### src/rtl/rcs64_seq.sv
// rcs64_seq: sequential 64-bit ripple-borrow subtractor, d = a - b - bin.
// Resolves one 16-bit slice per clock with the borrow registered between
// slices. Operands and results move over valid/ready handshakes.
// Build option: define RCS64_SAT_EN to saturate d on signed overflow.
//
// state | meaning
// IDLE  | waiting for operands, in_ready=1
// CALC  | subtracting slice k (0..3), one slice per cycle
// DONE  | result held on d/bout/ovf, out_valid=1

module rcs64_seq #(
  parameter int W_SLICE = 16
) (
  input  logic        clk,
  input  logic        rst,
  input  logic [63:0] a,
  input  logic [63:0] b,
  input  logic        bin,
  input  logic        in_valid,
  output logic        in_ready,
  output logic [63:0] d,
  output logic        bout,
  output logic        ovf,
  output logic        out_valid,
  input  logic        out_ready
);

  typedef enum logic [1:0] {IDLE, CALC, DONE} state_t;

  state_t             state, state_nxt;
  logic [63:0]        a_r, b_r;
  logic               brw;
  logic [1:0]         k;
  logic [63:0]        d_r;
  logic               bout_r, ovf_r;
  logic [5:0]         lsb;
  logic [W_SLICE-1:0] a_k, b_k;
  logic [W_SLICE:0]   diff;
  logic               ovf_raw;

  // Slice operand select and 17-bit subtract; bit 16 of diff is the new borrow.
  // The slice base assumes 16-bit slices, the only supported width.
  always_comb begin
    lsb     = {k, 4'b0000};
    a_k     = a_r[lsb +: W_SLICE];
    b_k     = b_r[lsb +: W_SLICE];
    diff    = {1'b0, a_k} - {1'b0, b_k} - {{W_SLICE{1'b0}}, brw};
    ovf_raw = (a_r[63] != b_r[63]) && (diff[W_SLICE-1] != a_r[63]);
  end

  // State register.
  always_ff @(posedge clk) begin
    if (rst) state <= IDLE;
    else     state <= state_nxt;
  end

  // Next-state decode; handshake outputs depend on state (and rst) only.
  always_comb begin
    state_nxt = state;
    in_ready  = 1'b0;
    out_valid = 1'b0;
    case (state)
      IDLE: begin
        in_ready = !rst;
        if (in_valid) state_nxt = CALC;
      end
      CALC: begin
        if (k == 2'd3) state_nxt = DONE;
      end
      DONE: begin
        out_valid = 1'b1;
        if (out_ready) state_nxt = IDLE;
      end
      default: state_nxt = IDLE;
    endcase
  end

  // Operand capture, per-slice result/borrow registers and final flags.
  always_ff @(posedge clk) begin
    if (rst) begin
      a_r    <= '0;
      b_r    <= '0;
      brw    <= 1'b0;
      k      <= 2'd0;
      d_r    <= '0;
      bout_r <= 1'b0;
      ovf_r  <= 1'b0;
    end else begin
      case (state)
        IDLE: begin
          if (in_valid) begin
            a_r <= a;
            b_r <= b;
            brw <= bin;
            k   <= 2'd0;
          end
        end
        CALC: begin
          brw                  <= diff[W_SLICE];
          k                    <= k + 2'd1;
          d_r[lsb +: W_SLICE]  <= diff[W_SLICE-1:0];
          if (k == 2'd3) begin
            bout_r <= diff[W_SLICE];
            ovf_r  <= ovf_raw;
`ifdef RCS64_SAT_EN
            // Saturation replaces the whole word on the last slice edge,
            // so it adds no latency; flags keep reporting the raw result.
            if (ovf_raw)
              d_r <= a_r[63] ? 64'h8000_0000_0000_0000 : 64'h7FFF_FFFF_FFFF_FFFF;
`endif
          end
        end
        default: ;
      endcase
    end
  end

  assign d    = d_r;
  assign bout = bout_r;
  assign ovf  = ovf_r;

endmodule
### config.mk
export PLATFORM = ihp-sg13g2
export DESIGN_NAME = rcs64_seq
export DESIGN_NICKNAME = d
export VERILOG_FILES = /design/src/rtl/rcs64_seq.sv
export SDC_FILE = /design/constraint.sdc
export NUM_CORES = 1
export LEC_CHECK = 0
export BUFFER_PORTS_ARGS = -buffer_cell sg13g2_buf_4
export CAP_MARGIN = 20
export CORE_UTILIZATION = 40
export CTS_BUF_LIST = sg13g2_buf_16
export DETAILED_ROUTE_END_ITERATION = 16
export PLACE_DENSITY = 0.61
export SLEW_MARGIN = 20
export SYNTH_ARGS = -nofsm -noshare
export SYNTH_HDL_FRONTEND = slang
export SYNTH_SLANG_ARGS = --single-unit
### constraint.sdc
create_clock -name clk -period 3.09 [get_ports clk]
set_input_delay 0.1545 -clock clk [delete_from_list [all_inputs] [get_ports clk]]
set_output_delay 0.1545 -clock clk [all_outputs]
set_load 0.02 [all_outputs]
==> results of run 1 <==
flip-flops by register name (all words and copies together) (netlist names):
| register | flops |
|---|---|
| b_r | 64 |
| ovf | 1 |
| brw | 1 |
| a_r | 64 |
| state | 2 |
| d | 64 |
| k | 2 |
| bout | 1 |
stage by stage:
stage / setup slack (ns) / power [mW] / cell area, sq um
final: 0.431 / 7.78 / 25000
after global routing: 0.144 / 8.01 / 25000
after CTS: 0.405 / 7.81 / 25000
after detailed placement: 0.416 / 4.56 / 22800
after global placement: 0.449 / 4.56 / 22800
after floorplan: 1.12 / 4.25 / 19900
synthesized netlist by cell type, drive strengths merged:
master  count  share of area, %
xnor2      13               1.0
inv        16              0.47
or3         2              0.14
mux4       31               6.4
a22oi       2              0.12
nor3       48               2.4
tiehi       1             0.039
and3        6              0.41
nand2b     33               1.7
or4         3              0.24
mux2        6              0.59
and2        5              0.26
a21o        2              0.14
a221oi      9              0.71
nand2     318                13
nand3b      1             0.069
nor2b      11              0.58
nand3      14              0.69
xor2        7              0.55
dfrbpq    199                53
or2         4              0.20
o21ai      34               1.7
nor2       84               3.3
buf        87               4.2
nand4       1             0.059
a21oi     173               8.6
nor4        2              0.18
worst max path at each step:
stage	startpoint	slack [ns]	end	depth (start not counted)
after floorplan	k[0]	1.12	d[62]	13
after global placement	k[0]	0.45	ovf	11
after detailed placement	k[0]	0.42	ovf	11
after CTS	k[0]	0.40	ovf	11
after global routing	k[0]	0.14	ovf	11
final	k[0]	0.43	ovf	11
layout by cell type (no fill, tap or decap), drive strengths merged, types with 7 or more instances in the layout:
cell	n
xor2	7
tiehi	199
dfrbpq	199
inv	23
nand2	318
nand3	14
mux4	31
xnor2	13
nand2b	33
a221oi	9
nor2b	11
a21oi	173
nor3	48
nor2	84
o21ai	34
buf	353
critical path: cells and delay by family, from the launching register on:
kind | cells | cell delay (ns)
buffers and inverters | 2 | 0.48
flip-flops | 1 | 0.37
AND/OR/NAND/NOR | 4 | 0.79
AO/OA/AOI/OAI | 3 | 0.52
multiplexers | 2 | 0.39
cell type report:
cell class / count / area share (%)
inverter: 16 / 0.348
clock inverter: 7 / 0.152
sequential: 199 / 38.9
tie: 199 / 5.77
timing repair buffer: 304 / 14.6
multi-input combinational: 809 / 31.3
clock buffer: 49 / 8.88
per-layer routing:
layer,track usage (%),vias up,routed length (um)
Metal4,0.153,2,900
Metal1,-,4653,-
Metal2,21.5,3911,21600
Metal5,0,-,2
Metal3,15.5,103,20200
cell families (layout without fill, tap and decap cells):
group / after synthesis / count (layout) / synth area share (%)
buffers and inverters: 103 / 376 / 4.65
AND/OR/NAND/NOR: 532 / 532 / 22.6
other: 1 / 199 / 0.0394
AO/OA/AOI/OAI: 220 / 220 / 11.2
flip-flops: 199 / 199 / 52.9
multiplexers: 37 / 37 / 6.99
XOR/XNOR: 20 / 20 / 1.57
power breakdown:
part           total (mW)  internal (mW)  switching (mW)
registers            3.71           3.66          0.0563
clock network        3.24           2.30           0.935
logic               0.821          0.354           0.466
==> run_results.csv, run 1 <==
group,metric,value,unit
critical_path,slowest_stage,"dfrbpq_1",
sta,finalCritPeriodShare,86.0,%
placement,io_buffers,200,
clock_network,htreeDepth,5,
grt,grt_usage,9.16,%
synth,synth.avg_cell_area,16.6,sq um
sta,setup_violations,0,
pwr,p_leak,1430,nW
detailed_routing,viasPerCell,5.48,
final_layout,area_growth,35.7,%
detailed_routing,firstDrtPassIters,6,
critical_path,r2r-start,"k[0]",
grt,grt_pass1_vias,9339,
synth,synth_cell_type_count,36,
sta,fin_skew,0.00712,ns
critical_path,cp_cell_sequence,"buf_2 -> buf_1 -> mux4_1 -> nand2b_1 -> a221oi_1 -> nand3b_1 -> a221oi_1 -> or4_1 -> nand3_1 -> mux2_1 -> a21oi_1",
detailed_routing,drc_errors,0,
pwr,cellPowerDensity,311,nW/um^2
final_layout,n_antenna_cell,0,
critical_path,r2r-end,"ovf",
synth,ys_seq_area_share,52.9,%
clock_network,root_buffer,"buf_16",
floorplan,fp-row-count,56,
floorplan,die_area,62400,sq um
clock_network,worstSkewPairLatency,0.29,ns
pwr,ir_drop,0.0196,V
grt,grt_max_degree,17,
clock_network,cts_tree,"built",
sta,max_slew_margin,80.9,%
sta,drv_fanout,1,
detailed_routing,drtAntennaViolNets,0,
sta,drv_slew,0,
final_layout,fin_util,55.2,%
final_layout,final_cells,1583,
critical_path,worstPathArrival,2.83,ns
floorplan,die_width,250,um
critical_path,cp-end-kind,"flop",
critical_path,worstSetupPathType,"flop to flop",
critical_path,cp_common_cell,"a221oi_1",
grt,grt_pass1_wl,65.5,mm
critical_path,cpPeakStageDelay,0.37,ns
final_layout,regArea,9750,sq um
job,drv_cap,0,
sta,finalHoldViolCount,0,
run_status,status,"finished, violations left",
min_path,hold_depth,2,
detailed_routing,drt-total-wl,42.8,mm
placement,dp_cells,1527,
min_path,hp-class,"primary input to flop",
sta,fin_tns_setup,0,ns
synth,syn_area,18400,sq um
sta,fmax,376,MHz
clock_network,numCtsBuffers,49,
clock_network,clockBufferDepth,3,
sta,final_period_minus_worst_setup_slack,2.66,ns
floorplan,num_tap_cells,0,
run_status,violations,"max-fanout violations",
clock_network,cts.sinks,199,
critical_path,critPathLaunchType,"flop",
synth,postSynthCellCount,1112,
clock_network,path_clk_slew,0.02,ns
min_path,hold_start,"rst",
critical_path,cp_max_fo,8,
detailed_routing,wl_per_cell,27.0,um
placement,finalWeightedCongestion,0.530,
final_layout,n_fill_cell,2507,
critical_path,required,3.26,ns
detailed_routing,drt_iter0_drc,355,
clock_network,post-cts-setup-buffers,0,
sta,grt_setup_unrepaired,"false",
floorplan,start_util,40.7,%
critical_path,r2r_slack,0.43,ns
sta,whs,0.0339,ns
clock_network,post_cts_resized,0,
critical_path,r2r_cells,11,
clock_network,postCtsHoldBufs,0,
placement,post-dp-hpwl,34.8,mm
detailed_routing,vias,8669,
final_layout,final_nets,1711,
final_layout,drive_above_1_share,16.4,%
synth,ys_warn_count,1,
grt,overflow,0,
floorplan,die_h,250,um
grt,antenna_found_initial,0,
floorplan,core,45300,sq um
min_path,min_to,"a_r[63]",
sta,worstMarginPinSlew,0.479,ns
synth,ys_seq_elements,199,
final_layout,multi_input_area,7830,sq um
floorplan,ioPinCount,201,
Power figures use the tool's default switching activity.
==> run 2: changes to the inputs <==
==> constraint.sdc (replaced) <==
create_clock -name clk -period 3.1 [get_ports clk]
set_input_delay 0.155 -clock clk [delete_from_list [all_inputs] [get_ports clk]]
set_output_delay 0.155 -clock clk [all_outputs]
set_load 0.02 [all_outputs]
==> run 2 against run 1 <==
Net effect: the run still ends with max-fanout violations unresolved; routed wire length is 0.90% lower; clock skew hardly changed; count of clock-buffer cells in the layout stayed put.
==> run_results.csv, run 2 (same netlist as run 1, synthesis figures left out) <==
group,metric,value,unit
grt,grt_pass1_wl,64.7,mm
final_layout,fin_util,55.2,%
placement,io_buffers,200,
grt,grt_pass1_vias,9278,
final_layout,final_cell_mix,"nand2_1 (318), buf_4 (200), dfrbpq_1 (199), tiehi (199), a21oi_1 (170)",
sta,fin_tns_setup,0,ns
sta,fmax,369,MHz
final_layout,drive_above_1_share,16.5,%
critical_path,critPathLaunchType,"flop",
final_layout,n_fill_cell,2509,
final_layout,area_growth,35.7,%
detailed_routing,drtAntennaViolNets,0,
detailed_routing,wl_per_cell,26.8,um
clock_network,post-cts-setup-buffers,0,
sta,setup_violations,0,
run_status,violations,"max-fanout violations",
clock_network,root_buffer,"buf_16",
clock_network,cts_tree,"built",
min_path,hp-class,"primary input to flop",
critical_path,required,3.26,ns
grt,overflow,0,
grt,antenna_found_initial,0,
detailed_routing,drt-total-wl,42.4,mm
floorplan,die_area,62400,sq um
floorplan,num_tap_cells,0,
critical_path,cp_cell_sequence,"buf_2 -> buf_1 -> mux4_1 -> nand2b_1 -> a221oi_1 -> nand3b_1 -> a221oi_1 -> or4_1 -> nand3_1 -> mux2_1 -> a21oi_1",
critical_path,worstPathArrival,2.87,ns
clock_network,htreeDepth,5,
sta,finalCritPeriodShare,87.4,%
critical_path,cp_common_cell,"a221oi_1",
run_status,status,"finished, violations left",
critical_path,cp-end-kind,"flop",
pwr,cellPowerDensity,309,nW/um^2
detailed_routing,drt-metal2-wl,21.7,mm
critical_path,worstSetupPathType,"flop to flop",
floorplan,ioPinCount,201,
detailed_routing,viasPerCell,5.48,
floorplan,fp-row-count,56,
pwr,p_leak,1430,nW
detailed_routing,metal3WireLength,20.1,mm
sta,drv_fanout,1,
sta,final_period_minus_worst_setup_slack,2.71,ns
sta,max_slew_margin,83.7,%
final_layout,n_antenna_cell,0,
grt,grt_max_degree,17,
clock_network,clockBufferDepth,3,
sta,grt_setup_unrepaired,"false",
final_layout,final_nets,1711,
clock_network,post_cts_resized,0,
placement,finalWeightedCongestion,0.531,
detailed_routing,drt_iter0_drc,367,
grt,grt_usage,9.01,%
clock_network,numCtsBuffers,49,
placement,post-dp-hpwl,34.6,mm
detailed_routing,firstDrtPassIters,4,
final_layout,final_common_cell,"nand2_1",
pwr,ir_drop,0.00590,V
floorplan,core,45300,sq um
detailed_routing,wl_metal4,590,um
clock_network,worstSkewPairLatency,0.29,ns
floorplan,start_util,40.7,%
sta,drv_slew,0,
placement,dp_cells,1527,
critical_path,cp_max_fo,8,
critical_path,cpPeakStageDelay,0.37,ns
detailed_routing,vias,8674,
sta,finalHoldViolCount,0,
floorplan,die_h,250,um
floorplan,die_width,250,um
job,drv_cap,0,
clock_network,cts.sinks,199,
final_layout,final_cells,1583,
detailed_routing,drc_errors,0,
clock_network,postCtsHoldBufs,0,
sta,fin_skew,0.00699,ns
clock_network,path_clk_slew,0.02,ns
critical_path,slowest_stage,"dfrbpq_1",
sta,worstMarginPinSlew,0.410,ns
-- run 2: cell count changes in the layout (fill, tap and decap cells not counted) --
cell	delta
buf_1	-1
buf_2	+1
-- run 2: path summary, 6_finish.rpt --
kind                start        to  slack (ns)  cells past startpoint
setup / recovery     k[0]       ovf        0.39                     11
hold / removal        rst  state[1]        0.03                      2
setup reg to reg     k[0]       ovf        0.39                     11
hold reg to reg   b_r[29]   b_r[29]        0.29                      2
-- run 2: report_power, final --
group	total (mW)	internal, mW	switching [mW]
Combinational	0.820	0.353	0.466
Sequential	3.70	3.65	0.0559
Clock	3.22	2.30	0.923
-- run 2: cell type report --
| class | count | area (sq um) | share of cell area (%) |
|---|---|---|---|
| Inverter | 16 | 87.1 | 0.348 |
| Clock buffer | 49 | 2220 | 8.88 |
| Tie cell | 199 | 1440 | 5.77 |
| Clock inverter | 7 | 38.1 | 0.152 |
| Multi-Input combinational cell | 809 | 7830 | 31.3 |
| Timing Repair Buffer | 304 | 3670 | 14.6 |
| Sequential cell | 199 | 9750 | 38.9 |
-- run 2: worst max-delay path, delay by kind of cell (launching register included) --
| kind | cells | cell delay (ns) |
|---|---|---|
| compound gates | 3 | 0.52 |
| flops | 1 | 0.37 |
| mux | 2 | 0.40 |
| simple gates | 4 | 0.81 |
| buf+inv | 2 | 0.48 |
-- run 2: per-layer routing --
metal	up-vias	share of wire [%]	GRT usage, %
Metal1	4658	-	-
Metal2	3931	51	21.0
Metal3	85	47	15.5
Metal4	0	1.4	0
Metal5	-	0	0
-- run 2: through the flow --
| step | area [sq um] | setup WS (ns) | hold WS [ns] | total power [mW] |
|---|---|---|---|---|
| 6_report | 25000 | 0.392 | 0.0337 | 7.74 |
| 2_1_floorplan | 19900 | 1.13 | 0.261 | 4.24 |
| 3_5_place_dp | 22800 | 0.415 | 0.290 | 4.55 |
| 4_1_cts | 25000 | 0.405 | 0.00461 | 7.77 |
| 3_3_place_gp | 22800 | 0.473 | 0.286 | 4.54 |
| 5_1_grt | 25000 | 0.223 | 0.00774 | 7.97 |
==> run 3: changes to the inputs <==
--- a/config.mk
+++ b/config.mk
@@ -10,6 +10,7 @@
 export CORE_UTILIZATION = 40
 export CTS_BUF_LIST = sg13g2_buf_16
 export DETAILED_ROUTE_END_ITERATION = 16
+export MAX_ROUTING_LAYER = Metal4
 export PLACE_DENSITY = 0.61
 export SLEW_MARGIN = 20
 export SYNTH_ARGS = -nofsm -noshare
==> run 3 against run 2 <==
Net effect: the flow still finishes with violations (max-fanout violations); critical path depth is the same; non-clock buffer count is the same; sequential share of layout area is the same; design area is the same.
==> run_results.csv, run 3 (same netlist as run 1, synthesis figures left out) <==
group,metric,value,unit
critical_path,critPathLaunchType,"flop",
floorplan,fp-row-count,56,
grt,grt_max_degree,17,
placement,dp_cells,1527,
sta,drv_slew,0,
clock_network,cts_tree,"built",
min_path,hold_depth,2,
clock_network,postCtsHoldBufs,0,
critical_path,r2r-start,"k[0]",
clock_network,clockBufferDepth,3,
sta,drv_fanout,1,
run_status,status,"finished, violations left",
critical_path,critPathLaunch,"k[0]",
pwr,cellPowerDensity,309,nW/um^2
critical_path,cp_max_fo,8,
grt,grt_pass1_wl,64.7,mm
floorplan,core,45300,sq um
critical_path,cp-end-kind,"flop",
floorplan,start_util,40.7,%
placement,dpl_cell_area,22800,sq um
grt,overflow,0,
sta,finalCritPeriodShare,86.7,%
detailed_routing,vias,8664,
detailed_routing,drt_iter0_drc,340,
grt,grt_usage,12.4,%
pwr,p_clk_share,41.6,%
sta,setup_violations,0,
min_path,hold_start,"rst",
final_layout,n_antenna_cell,0,
detailed_routing,wl_per_cell,26.8,um
pwr,p_sw,1.44,mW
clock_network,htreeDepth,5,
critical_path,r2r_cells,11,
detailed_routing,drc_errors,0,
sta,final_period_minus_worst_setup_slack,2.69,ns
pwr,finalPower,7.74,mW
grt,grt_pass1_vias,9354,
final_layout,area_growth,35.7,%
final_layout,fin_util,55.2,%
clock_network,cts.sinks,199,
clock_network,root_buffer,"buf_16",
job,drv_cap,0,
floorplan,num_tap_cells,0,
sta,fmax,372,MHz
placement,io_buffers,200,
clock_network,post-cts-setup-buffers,0,
final_layout,n_fill_cell,2509,
run_status,violations,"max-fanout violations",
pwr,switching_share,18.6,%
sta,whs,0.0343,ns
floorplan,die_width,250,um
clock_network,path_clk_slew,0.02,ns
clock_network,post_cts_resized,0,
detailed_routing,drt-total-wl,42.4,mm
critical_path,required,3.26,ns
sta,layout_setup_ws,0.412,ns
floorplan,die_h,250,um
pwr,ir_drop,0.00594,V
clock_network,numCtsBuffers,49,
sta,grt_setup_unrepaired,"false",
pwr,intPower,6.30,mW
detailed_routing,firstDrtPassIters,4,
sta,finalHoldViolCount,0,
final_layout,final_nets,1711,
floorplan,ioPinCount,201,
placement,finalWeightedCongestion,0.662,
final_layout,fin_area,25000,sq um
sta,max_slew_margin,83.2,%
sta,fin_tns_setup,0,ns
sta,worstMarginPinSlew,0.420,ns
min_path,hp-class,"primary input to flop",
final_layout,final_common_cell,"nand2_1",
floorplan,die_area,62400,sq um
pwr,p_leak,1430,nW
grt,antenna_found_initial,0,
critical_path,worstPathArrival,2.85,ns
detailed_routing,drtAntennaViolNets,0,
final_layout,drive_above_1_share,16.5,%
detailed_routing,viasPerCell,5.47,
clock_network,worstSkewPairLatency,0.29,ns
sta,fin_skew,0.00697,ns
pwr,combinationalPowerShare,10.6,%
placement,post-dp-hpwl,34.6,mm
critical_path,worstSetupPathType,"flop to flop",
final_layout,final_cell_mix,"nand2_1 (318), buf_4 (200), dfrbpq_1 (199), tiehi (199), a21oi_1 (170)",
placement,dp_slack,0.415,ns
pwr,pwr-share-seq,47.8,%
final_layout,final_cells,1583,
==> run 3: area by class of cell <==
| class | count | area, sq um | area share, % |
|---|---|---|---|
| sequential | 199 | 9750 | 38.9 |
| multi-input combinational | 809 | 7830 | 31.3 |
| timing repair buffer | 304 | 3670 | 14.6 |
| clock buffer | 49 | 2220 | 8.88 |
| tie | 199 | 1440 | 5.77 |
| inverter | 16 | 87.1 | 0.348 |
| clock inverter | 7 | 38.1 | 0.152 |
==> run 3: worst max-delay path, stage by stage, from the launching register on <==
cell and delay [ns]:
dfrbpq_1 0.37, buf_2 0.28, buf_1 0.20, mux4_1 0.21, nand2b_1 0.10, a221oi_1 0.09, nand3b_1 0.30, a221oi_1 0.35
or4_1 0.17, nand3_1 0.24, mux2_1 0.19, a21oi_1 0.07
==> run 3: final timing paths <==
check | endpoint | slack [ns]
setup / recovery | ovf | 0.41
hold / removal | state[1] | 0.03
setup reg to reg | ovf | 0.41
hold reg to reg | b_r[29] | 0.29
==> run 3: per-layer routing <==
layer | GRT usage, % | wire, um
Metal5 | - | 0
Metal4 | 0.0697 | 717
Metal3 | 15.5 | 20100
Metal2 | 20.9 | 21600
==> run 3: power by group through the flow <==
stage / logic (mW) / registers, mW / clock network [mW]
CTS: 0.823 / 3.70 / 3.24
detailed placement: 0.819 / 3.73 / 0
global route: 0.910 / 3.71 / 3.34
global placement: 0.813 / 3.73 / 0
floorplan: 0.516 / 3.72 / 0
finish: 0.818 / 3.70 / 3.22
